<file path="config.mk">
export PLATFORM = asap7
export DESIGN_NAME = shared_reg_arbiter
export DESIGN_NICKNAME = d
export VERILOG_FILES = /design/src/rtl/shared_reg_arbiter.sv
export SDC_FILE = /design/constraint.sdc
export NUM_CORES = 1
export LEC_CHECK = 0
export BUFFER_PORTS_ARGS = -buffer_cell BUFx2_ASAP7_75t_R
export CELL_PAD_IN_SITES_DETAIL_PLACEMENT = 1
export CELL_PAD_IN_SITES_GLOBAL_PLACEMENT = 2
export CORE_ASPECT_RATIO = 0.75
export CORE_MARGIN = 1.2
export CORE_UTILIZATION = 32
export CORNER = TC
export DETAILED_ROUTE_END_ITERATION = 8
export PLACE_DENSITY_LB_ADDON = 0.1
export SYNTH_ARGS = -nofsm -noshare
export SYNTH_HDL_FRONTEND = slang
export SYNTH_SLANG_ARGS = --single-unit
</file>
<file path="constraint.sdc">
# times in ps, capacitances in fF
create_clock -name CLK -period 790 [get_ports CLK]
set_clock_uncertainty 5 [all_clocks]
set_input_delay 39.5 -clock CLK [delete_from_list [all_inputs] [get_ports CLK]]
set_output_delay 39.5 -clock CLK [all_outputs]
set_load 2 [all_outputs]
</file>
<file path="src/rtl/shared_reg_arbiter.sv">
// Round-robin owner arbitration and write sequencing for one shared WIDTH-bit register; SHARED_REG_TIMEOUT_EN adds a forced release after MAX_HOLD cycles.
// Latency: REQ sampled in IDLE/GAP gives GNT the next cycle; an owner write reaches Q one cycle after WE.
// Backpressure: requesters hold REQ until granted; an owner frees the port with DONE or by dropping REQ.
module shared_reg_arbiter #(
  parameter int NREQ     = 4,
  parameter int WIDTH    = 8,
  parameter int MAX_HOLD = 15
) (
  input  logic                     CLK,
  input  logic                     RST_N,
  input  logic [NREQ-1:0]          REQ,
  input  logic [NREQ-1:0]          WE,
  input  logic [NREQ*WIDTH-1:0]    WDATA,
  input  logic [NREQ-1:0]          DONE,
  output logic [NREQ-1:0]          GNT,
  output logic [$clog2(NREQ)-1:0]  GNT_ID,
  output logic                     BUSY,
  output logic [WIDTH-1:0]         Q,
  output logic                     TIMEOUT
);

  localparam int IDW = $clog2(NREQ);

  typedef enum logic [1:0] {S_IDLE, S_GRANT, S_GAP} state_t;

  state_t           state;
  logic [IDW-1:0]   rr_last;

  logic             win_vld;
  logic [IDW-1:0]   win_id;
  logic [IDW:0]     cand;

  logic             owner_we;
  logic             owner_done;
  logic             owner_req;
  logic [WIDTH-1:0] owner_wdata;
  logic             release_vol;
  logic             hold_expired;

  // Candidates are visited starting one past the previous winner, wrapping at NREQ.
  always_comb begin
    win_vld = 1'b0;
    win_id  = '0;
    cand    = '0;
    for (int i = 1; i <= NREQ; i++) begin
      cand = {1'b0, rr_last} + (IDW+1)'(i);
      if (cand >= (IDW+1)'(NREQ))
        cand = cand - (IDW+1)'(NREQ);
      if (!win_vld && REQ[cand[IDW-1:0]]) begin
        win_vld = 1'b1;
        win_id  = cand[IDW-1:0];
      end
    end
  end

  // GNT_ID is the owner while in GRANT, so it selects the owner's controls.
  always_comb begin
    owner_we    = 1'b0;
    owner_done  = 1'b0;
    owner_req   = 1'b0;
    owner_wdata = '0;
    for (int i = 0; i < NREQ; i++) begin
      if (GNT_ID == IDW'(i)) begin
        owner_we    = WE[i];
        owner_done  = DONE[i];
        owner_req   = REQ[i];
        owner_wdata = WDATA[i*WIDTH +: WIDTH];
      end
    end
  end

  assign release_vol = owner_done | ~owner_req;

`ifdef SHARED_REG_TIMEOUT_EN
  localparam int HCW = $clog2(MAX_HOLD + 1);

  logic [HCW-1:0] hold_cnt;

  // hold_cnt counts completed GRANT cycles; the MAX_HOLD-th one forces release.
  assign hold_expired = (state == S_GRANT) && (hold_cnt == HCW'(MAX_HOLD - 1));

  always_ff @(posedge CLK or negedge RST_N) begin
    if (!RST_N)
      hold_cnt <= '0;
    else if (state != S_GRANT)
      hold_cnt <= '0;
    else
      hold_cnt <= hold_cnt + 1'b1;
  end
`else
  assign hold_expired = 1'b0;
`endif

  always_ff @(posedge CLK or negedge RST_N) begin
    if (!RST_N) begin
      state   <= S_IDLE;
      GNT     <= '0;
      GNT_ID  <= '0;
      BUSY    <= 1'b0;
      Q       <= '0;
      TIMEOUT <= 1'b0;
      rr_last <= IDW'(NREQ - 1);
    end else begin
      TIMEOUT <= 1'b0;
      case (state)
        S_GRANT: begin
          if (owner_we)
            Q <= owner_wdata;
          if (release_vol || hold_expired) begin
            state   <= S_GAP;
            GNT     <= '0;
            BUSY    <= 1'b0;
            TIMEOUT <= hold_expired & ~release_vol;
          end
        end
        default: begin
          if (win_vld) begin
            state   <= S_GRANT;
            GNT     <= {{(NREQ-1){1'b0}}, 1'b1} << win_id;
            GNT_ID  <= win_id;
            rr_last <= win_id;
            BUSY    <= 1'b1;
          end else begin
            state <= S_IDLE;
          end
        end
      endcase
    end
  end

endmodule

</file>
==> results of run 1 <==
Yosys cell counts:
master / number
AO32x1: 1
AO21x1: 6
INVx1: 32
TIELOx1: 1
AND2x2: 3
TIEHIx1: 1
AO21x2: 2
OAI21x1: 14
INVx5: 1
DFFASRHQNx1: 19
AO31x2: 1
OAI22x1: 3
AOI211x1: 8
BUFx6f: 2
AO221x1: 3
OA22x2: 1
OR2x2: 11
OA211x2: 13
BUFx12f: 1
AOI22x1: 1
OR3x1: 5
BUFx3: 1
BUFx2: 5
NAND2x1: 15
AND3x1: 1
per-layer routing:
metal	share of wire	up-vias
M1	-	630
M2	0.41	795
M3	0.40	95
M4	0.10	35
M5	0.083	0
M6	0	0
M7	0	-
worst max-delay path by stage:
stage | from | end | slack [ps] | depth (start not counted)
2_1_floorplan | GNT_ID[0]$_DFFE_PN0P_ | GNT[1]$_DFFE_PN0P_ | 528 | 7
3_3_place_gp | GNT_ID[1]$_DFFE_PN0P_ | Q[7]$_DFFE_PN0P_ | 405 | 5
3_5_place_dp | GNT_ID[0]$_DFFE_PN0P_ | Q[6]$_DFFE_PN0P_ | 403 | 5
4_1_cts | GNT_ID[0]$_DFFE_PN0P_ | Q[6]$_DFFE_PN0P_ | 399 | 5
5_1_grt | GNT_ID[1]$_DFFE_PN0P_ | Q[7]$_DFFE_PN0P_ | 379 | 5
6_report | GNT_ID[0]$_DFFE_PN0P_ | Q[2]$_DFFE_PN0P_ | 405 | 5
logic make-up (layout without fill, tap and decap cells):
logic type             count (synthesis)  in the layout  share of synthesized area
and+or+nand+nor                       35             35                      0.156
AOI/OAI and AO/OA                     53             53                      0.346
other                                  2             20                    0.00445
buffers and inverters                 42             98                      0.128
DFF                                   19             19                      0.366
through the flow:
stage / instances / instance area [µm²]
floorplan: 169 / 20.4
global placement: 268 / 25.2
detailed placement: 268 / 25.2
CTS: 273 / 25.6
global route: 273 / 25.6
finish: 273 / 25.6
report_power, final:
group          internal, mW  switching [mW]  total, mW  leakage (nW)
clock               0.00518         0.00847     0.0136         0.273
sequential           0.0495          0.0193     0.0688          3.27
combinational        0.0568          0.0620      0.119          12.3
registers in the layout (all words and copies together) (netlist names):
register	flops
BUSY	1
GNT_ID	2
Q	8
state	2
rr_last	2
GNT	4
worst max-delay path: stages, from the launching register on:
cell and delay (ps):
DFFASRHQNx1 168, NAND2x1 17, OA211x2 42, OR3x1 76, AOI211x1 34, AO21x1 23
layout make-up:
cell class / count / share of cell area
Clock buffer: 4 / 0.0114
Timing Repair Buffer: 61 / 0.174
Tap cell: 48 / 0.0547
Tie cell: 20 / 0.0342
Inverter: 33 / 0.0587
Sequential cell: 19 / 0.282
Multi-Input combinational cell: 88 / 0.385
repair_timing:
| action | in CTS | in global routing |
|---|---|---|
| hold buffers | 1 | 0 |
| gates resized for setup | 0 | 0 |
| hold endpoints to repair | 17 | 0 |
==> results.py, run 1 <==
metrics = {
    "setup_path": {
        "timing.rr.end": "Q[2]$_DFFE_PN0P_",
        "crit_arrival_ps": 409,
        "end_kind": "flip-flop",
        "setup.worst_path.start_class": "flip-flop",
        "worstRegToRegCells": 5,
        "cp.required_ps": 814,
        "path_max_fanout": 32,
        "worstSetupPathType": "flip-flop to flip-flop",
        "rrSetupSlack_ps": 405,
        "r2r-start": "GNT_ID[0]$_DFFE_PN0P_",
    },
    "logic_synthesis": {
        "avgSynthCellArea_um2": 0.130,
        "yosysWarnings": 1,
        "synth_area_leader_cell": "DFFASRHQNx1",
        "ys_seq_area_frac": 0.366,
        "ys_ff_latch": 19,
        "synthTopCellsByArea": "DFFASRHQNx1, OAI21x1, OA211x2",
        "yosys.area.top_type_share": 0.366,
        "yosysUniqueCellTypes": 25,
        "synthCells": 151,
        "mappedNetlistArea_um2": 19.7,
    },
    "clock_tree": {
        "cts_buffer_depth": 2,
        "cts-root-buf": "BUFx2",
        "cts.sinks": 19,
        "post-cts-setup-buffers": 0,
        "clk_pin_slew_ps": 32,
        "cts_tree": "built",
        "cts_buffers": 3,
        "htree_levels": 1,
        "clock_latency_ps": 45,
    },
    "place": {
        "gp_congestion": 0.542,
        "place_worst_setup_slack_ps": 403,
        "dpl.hpwl_um": 416,
        "port_buffers": 60,
    },
    "sta": {
        "setup_slack_ps": 405,
        "fin_crit_sh": 0.488,
        "relSlewSlack": 0.213,
        "hold_viol_final": 0,
        "rsz0062_at_grt": "no",
        "hold_ws_ps": 7.63,
        "fin_crit_ps": 385,
        "maxSlewViolCount": 0,
        "setup_tns_ps": 0,
        "worst_slew_pin_slew_ps": 252,
        "max_freq_mhz": 2590,
        "setup_viol": 0,
    },
    "routing": {
        "drt-initial-drc-count": 27,
        "vias_per_cell": 5.70,
        "wl_m2_um": 192,
        "drc_errors": 0,
        "wl_m3_um": 190,
        "antenna_left": 0,
        "wl_m4_um": 49,
        "dr.pass1.iters": 4,
        "routed_wl_um": 472,
        "vias": 1555,
        "wl_per_cell_um": 1.73,
    },
    "outcome": {
        "status": "finished, final reports clean",
    },
    "power": {
        "finalPower_mw": 0.201,
        "p_leak_nw": 15.9,
        "ir_worst_vdd_mv": 1.46,
        "power.density_nw_per_um2": 7870,
    },
    "global_routing": {
        "grt_use_m2": 0.125,
        "grt_use_total": 0.0554,
        "grt_util_m3": 0.0896,
        "m4_usage": 0.0247,
        "grt_pass1_vias": 1596,
        "grt_max_degree": 33,
        "gr-max-usage-layer": "M2",
        "grt_overflow": 0,
        "grt_pass1_wl_um": 754,
    },
    "final_layout": {
        "multi_input_area_um2": 9.86,
        "seqCellArea_um2": 7.20,
        "fin_util": 0.440,
        "drive_gt1_frac": 0.431,
        "most-common-layout-cells": "BUFx2, INVx1, DFFASRHQNx1, TIEHIx1, NAND2x1",
        "antenna_cells": 0,
        "nets": 272,
        "area_growth_pct": 30.1,
        "fillers": 432,
        "layout_commonest_cell": "BUFx2",
    },
    "floorplanning": {
        "coreArea_um2": 58.1,
        "die_area_um2": 105,
        "die_h_um": 9.19,
        "ios": 62,
        "start_util": 0.338,
        "rows": 24,
        "die_w_um": 11.4,
    },
    "min_path": {
        "hold_class": "input pin to asynchronous set/reset pin",
    },
    "run": {
        "maxCapViolCount": 0,
    },
}
Note: power is estimated with default switching activity, not from simulation.
==> inputs of run 2 (changes only) <==
ABC_AREA = 1   (was not set)
CORE_UTILIZATION = 30   (was 32)
clock period = 350 ps   (was 790 ps; I/O delays follow)
==> results.py, run 2 <==
metrics = {
    "logic_synthesis": {
        "yosysWarnings": 1,
        "synth-async-reset-ratio": 1.00,
        "synthCells": 196,
        "mappedNetlistArea_um2": 25.7,
        "synth_commonest_cells": "NAND2x1, INVx1, OAI21x1",
        "ys_seq_area_frac": 0.280,
        "ys_ff_latch": 19,
        "synthTopCellsByArea": "DFFASRHQNx1, NAND2x1, OAI21x1",
        "yosysUniqueCellTypes": 30,
        "yosys.area.top_type_share": 0.280,
        "ys.flop_type": "DFFASRHQNx1",
        "synth_most_common_cell": "NAND2x1",
        "synth_area_leader_cell": "DFFASRHQNx1",
        "avgSynthCellArea_um2": 0.131,
    },
    "global_routing": {
        "grt_pass1_vias": 1903,
        "grt_use_total": 0.0543,
        "grt_pass1_wl_um": 947,
        "grt_overflow": 0,
        "grt_max_degree": 20,
    },
    "routing": {
        "drc_errors": 0,
        "routed_wl_um": 588,
        "wl_m4_um": 69,
        "antenna_left": 0,
        "drt-initial-drc-count": 57,
        "dr.pass1.iters": 2,
        "wl_m3_um": 213,
        "wl_m2_um": 278,
        "vias": 1914,
        "wl_per_cell_um": 1.73,
        "vias_per_cell": 5.63,
    },
    "sta": {
        "relSlewSlack": 0.676,
        "hold_viol_final": 0,
        "fin_crit_ps": 300,
        "fin_crit_sh": 0.858,
        "maxSlewViolCount": 0,
        "hold_ws_ps": 4.20,
        "setup_viol": 0,
        "rsz0062_at_grt": "no",
        "setup_tns_ps": 0,
        "worst_slew_pin_slew_ps": 104,
        "max_freq_mhz": 3330,
    },
    "setup_path": {
        "setup.worst_path.start_class": "flip-flop",
        "end_kind": "flip-flop",
        "path_max_fanout": 10,
        "worstSetupPathType": "flip-flop to flip-flop",
        "cp.required_ps": 381,
        "crit_arrival_ps": 331,
    },
    "min_path": {
        "hold_class": "input pin to flip-flop",
    },
    "run": {
        "maxCapViolCount": 0,
    },
    "final_layout": {
        "nets": 329,
        "instances_no_fill": 340,
        "drive_gt1_frac": 0.433,
        "finish.instance_area_um2": 33.0,
        "regMostFlops": "Q",
        "most-common-layout-cells": "BUFx2, NAND2x1, INVx1",
        "area_growth_pct": 28.3,
        "reg_top3": "Q (8), GNT (4)",
        "antenna_cells": 0,
        "largest_register_ffs": 8,
        "layout_commonest_cell": "BUFx2",
    },
    "clock_tree": {
        "cts_buffers": 3,
        "cts_buffer_depth": 2,
        "post-cts-setup-buffers": 0,
        "cts_tree": "built",
        "cts-root-buf": "BUFx4",
        "clock_latency_ps": 52,
        "clk_pin_slew_ps": 21,
        "htree_levels": 1,
        "cts.sinks": 19,
    },
    "power": {
        "p_seq_frac": 0.183,
        "p_clk_frac": 0.068,
        "switching_share": 0.520,
        "combPwrFrac": 0.749,
        "intPower_mw": 0.339,
        "p_leak_nw": 21.5,
        "ir_worst_vdd_mv": 5.08,
        "netSwitchingPower_mw": 0.367,
        "power.density_nw_per_um2": 21400,
    },
    "floorplanning": {
        "start_util": 0.309,
        "die_h_um": 10.4,
        "die_area_um2": 136,
        "coreArea_um2": 83.3,
        "rows": 29,
        "ios": 62,
        "die_w_um": 13.1,
    },
    "outcome": {
        "status": "finished, final reports clean",
    },
    "place": {
        "dpl.cell_count": 331,
        "port_buffers": 60,
        "gp_congestion": 0.550,
        "dpl.hpwl_um": 504,
        "placed_area_um2": 32.1,
    },
}
[run 2: cell count changes after synthesis, moves of 7 or more]
cell and change:
INVx1 -8, NAND2x2 +14, OA211x2 -13, OR2x2 -11, AO21x1 +7, NAND2x1 +16, OAI21x1 +7, AOI211x1 -7
AO22x1 +9, NOR2x2 +9, NAND3x1 +8
[run 2: area by class of cell]
cell class	count	area [µm²]
timing repair buffer	71	5.26
fill	546	50.3
sequential	19	7.20
tie	20	0.875
multi-input combinational	134	15.7
tap	58	1.69
inverter	34	1.79
clock buffer	4	0.510
[run 2: worst max-delay path, stage by stage (launching register included)]
cell         delay, ps
DFFASRHQNx1        101
INVx8               19
NAND2x2             32
INVx4               20
AOI221x1            33
BUFx3               38
OAI21x1             14
NAND2x1             14
[run 2: cell families (layout without fill, tap and decap cells)]
family	after synthesis	after routing	synth area share
buffers and inverters	41	109	0.107
AO/OA/AOI/OAI	56	56	0.259
AND/OR/NAND/NOR	77	77	0.344
flip-flops	19	19	0.280
other	2	20	0.00340
XOR/XNOR	1	1	0.00624
[run 2: metrics by stage]
stage	power [mW]	utilization	setup slack (ps)
2_1_floorplan	0.595	-	60.6
3_3_place_gp	0.665	0.386	46.1
3_5_place_dp	0.665	0.386	47.9
4_1_cts	0.716	0.396	49.9
5_1_grt	0.745	0.396	37.1
6_report	0.706	0.396	49.9
[run 2: worst paths after layout]
path | startpoint | to | slack (ps) | depth (start not counted)
setup / recovery | GNT_ID[0]$_DFFE_PN0P_ | Q[5]$_DFFE_PN0P_ | 50 | 7
hold / removal | WDATA[26] | Q[2]$_DFFE_PN0P_ | 4 | 4
setup reg to reg | GNT_ID[0]$_DFFE_PN0P_ | Q[5]$_DFFE_PN0P_ | 50 | 7
hold reg to reg | Q[0]$_DFFE_PN0P_ | Q[0]$_DFFE_PN0P_ | 61 | 3
max in group asynchronous | RST_N | rr_last[0]$_DFFE_PN1P_ | 274 | 4
min in group asynchronous | RST_N | Q[5]$_DFFE_PN0P_ | 14 | 4
[run 2: what timing repair did]
item                      CTS  global route
resized for setup           0             0
hold endpoints to repair   20             0
hold buffers                5             0
[run 2: power groups by stage]
stage	logic, mW	registers, mW	clock network [mW]
2_1_floorplan	0.473	0.122	0
3_3_place_gp	0.534	0.131	0
3_5_place_dp	0.534	0.131	0
4_1_cts	0.537	0.130	0.0495
5_1_grt	0.562	0.132	0.0514
6_report	0.529	0.129	0.0479
[run 2: metal layers]
| metal | vias to the layer above | track usage | part of all wire |
|---|---|---|---|
| M6 | 0 | 0 | 0 |
| M7 | - | 0 | 0 |
| M5 | 0 | 0.0165 | 0.044 |
| M3 | 82 | 0.0819 | 0.36 |
| M1 | 784 | - | - |
| M4 | 27 | 0.0333 | 0.12 |
| M2 | 1021 | 0.139 | 0.47 |
==> inputs of run 3 (changes only) <==
GPL_ROUTABILITY_DRIVEN = 1   (was not set)
PLACE_DENSITY = 0.78   (was not set)
PLACE_DENSITY_LB_ADDON = not set   (was 0.1)
==> results.py, run 3 (synthesis gave the netlist of run 2 again) <==
metrics = {
    "power": {
        "finalPower_mw": 0.711,
        "p_clk_frac": 0.068,
        "ir_worst_vdd_mv": 6.27,
        "switching_share": 0.520,
        "power.density_nw_per_um2": 21500,
        "p_seq_frac": 0.179,
        "intPower_mw": 0.341,
        "combPwrFrac": 0.753,
        "netSwitchingPower_mw": 0.369,
        "p_leak_nw": 21.6,
    },
    "routing": {
        "drt-initial-drc-count": 16,
        "vias_per_cell": 5.75,
        "vias": 1960,
        "dr.pass1.iters": 3,
        "wl_per_cell_um": 1.74,
        "drc_errors": 0,
        "antenna_left": 0,
        "routed_wl_um": 595,
    },
    "min_path": {
        "hold_class": "input pin to flip-flop",
    },
    "place": {
        "place_worst_setup_slack_ps": 40.8,
        "port_buffers": 60,
        "gp_congestion": 0.532,
        "dpl.hpwl_um": 513,
    },
    "global_routing": {
        "grt_use_total": 0.0558,
        "grt_pass1_vias": 1946,
        "grt_max_degree": 20,
        "grt_overflow": 0,
        "grt_pass1_wl_um": 971,
    },
    "sta": {
        "setup_slack_ps": 39.7,
        "setup_tns_ps": 0,
        "setup_viol": 0,
        "maxSlewViolCount": 0,
        "fin_crit_sh": 0.886,
        "relSlewSlack": 0.715,
        "rsz0062_at_grt": "no",
        "max_freq_mhz": 3220,
        "fin_crit_ps": 310,
        "hold_viol_final": 0,
        "worst_slew_pin_slew_ps": 91.3,
    },
    "floorplanning": {
        "die_w_um": 13.1,
        "ios": 62,
        "start_util": 0.309,
        "rows": 29,
        "coreArea_um2": 83.3,
        "die_area_um2": 136,
        "die_h_um": 10.4,
    },
    "setup_path": {
        "slowest_delay_ps": 97,
        "worstSetupPathType": "flip-flop to flip-flop",
        "crit_top_cell": "NAND2x1",
        "cp_top_family": "simple AND/OR/NAND/NOR gates",
        "setup.worst_path.start_class": "flip-flop",
        "cp.required_ps": 380,
        "end_kind": "flip-flop",
        "cp_cell_sequence": "INVx8 -> NAND2x2 -> INVx4 -> AOI221x1 -> NOR2x2 -> NAND2x1 -> NAND2x1",
        "path_buf_inv": 2,
        "cp_slowest_cell": "DFFASRHQNx1",
        "crit_arrival_ps": 341,
        "path_max_fanout": 10,
    },
    "clock_tree": {
        "clk_pin_slew_ps": 23,
        "cts.sinks": 19,
        "htree_levels": 1,
        "cts-root-buf": "BUFx4",
        "cts_buffers": 3,
        "clock_latency_ps": 52,
        "cts_resized": 0,
        "cts_buffer_depth": 2,
        "cts_tree": "built",
        "post-cts-setup-buffers": 0,
    },
    "final_layout": {
        "fillers": 563,
        "area_growth_pct": 28.7,
        "most-common-layout-cells": "BUFx2, NAND2x1, INVx1",
        "antenna_cells": 0,
        "layout_commonest_cell": "BUFx2",
        "regMostFlops": "Q",
        "nets": 330,
        "reg_top3": "Q (8), GNT (4)",
        "drive_gt1_frac": 0.435,
        "largest_register_ffs": 8,
    },
    "outcome": {
        "status": "finished, final reports clean",
    },
    "run": {
        "maxCapViolCount": 0,
    },
}
## run 3: cell types whose count changed in the layout (fill, tap and decap cells not counted)
cell / change
BUFx3: +1
## run 3: metal layers
metal | GRT usage | routed length, µm | vias up
M1 | - | - | 786
M2 | 0.140 | 267 | 1046
M3 | 0.0911 | 239 | 86
M4 | 0.0193 | 41 | 42
M5 | 0.0258 | 47 | 0
M6 | 0 | 0 | 0
M7 | 0 | 0 | -
## run 3: final timing paths
kind | cells after the start | end | slack (ps) | start
max in group asynchronous | 4 | rr_last[0]$_DFFE_PN1P_ | 274 | RST_N
worst min register to register | 3 | Q[5]$_DFFE_PN0P_ | 61 | Q[5]$_DFFE_PN0P_
worst max-delay path | 7 | Q[0]$_DFFE_PN0P_ | 40 | GNT_ID[0]$_DFFE_PN0P_
worst max register to register | 7 | Q[0]$_DFFE_PN0P_ | 40 | GNT_ID[0]$_DFFE_PN0P_
min in group asynchronous | 4 | Q[1]$_DFFE_PN0P_ | 14 | RST_N
worst min-delay path | 4 | Q[2]$_DFFE_PN0P_ | 2 | WDATA[26]
## run 3: per-stage QoR
stage | instances | cell area [µm²] | hold slack [ps] | utilization
after global placement | 332 | 32.2 | 28.1 | 0.387
after CTS | 341 | 33.1 | 1.16 | 0.397
after global routing | 341 | 33.1 | 1.96 | 0.397
after floorplan | 214 | 26.5 | -14.2 | -
after detailed placement | 332 | 32.2 | 28.3 | 0.387
final | 341 | 33.1 | 2.08 | 0.397
## run 3: area by class of cell
type / count / area (µm²) / share of cell area
clock buffers: 4 / 0.510 / 0.0154
inverters: 34 / 1.79 / 0.0542
repair buffers: 72 / 5.35 / 0.162
multi-input cells: 134 / 15.7 / 0.474
well taps: 58 / 1.69 / 0.0511
flip-flops and latches: 19 / 7.20 / 0.218
tie cells: 20 / 0.875 / 0.0264
## run 3: worst min-delay path, delay by kind of cell
kind / cells / cell delay (ps)
and+or+nand+nor: 2 / 20
buffers and inverters: 1 / 15
AOI/OAI and AO/OA: 1 / 24
## run 3: what timing repair did
item	in CTS	in global routing
hold endpoints to repair	20	0
setup endpoints to repair	0	0
hold buffers	5	0
## run 3: power groups by stage
stage / Clock (mW) / Combinational (mW) / Sequential, mW
after detailed placement: 0 / 0.537 / 0.129
final: 0.0486 / 0.535 / 0.127
after global placement: 0 / 0.535 / 0.129
after CTS: 0.0499 / 0.540 / 0.128
after global routing: 0.0521 / 0.567 / 0.129
after floorplan: 0 / 0.473 / 0.122
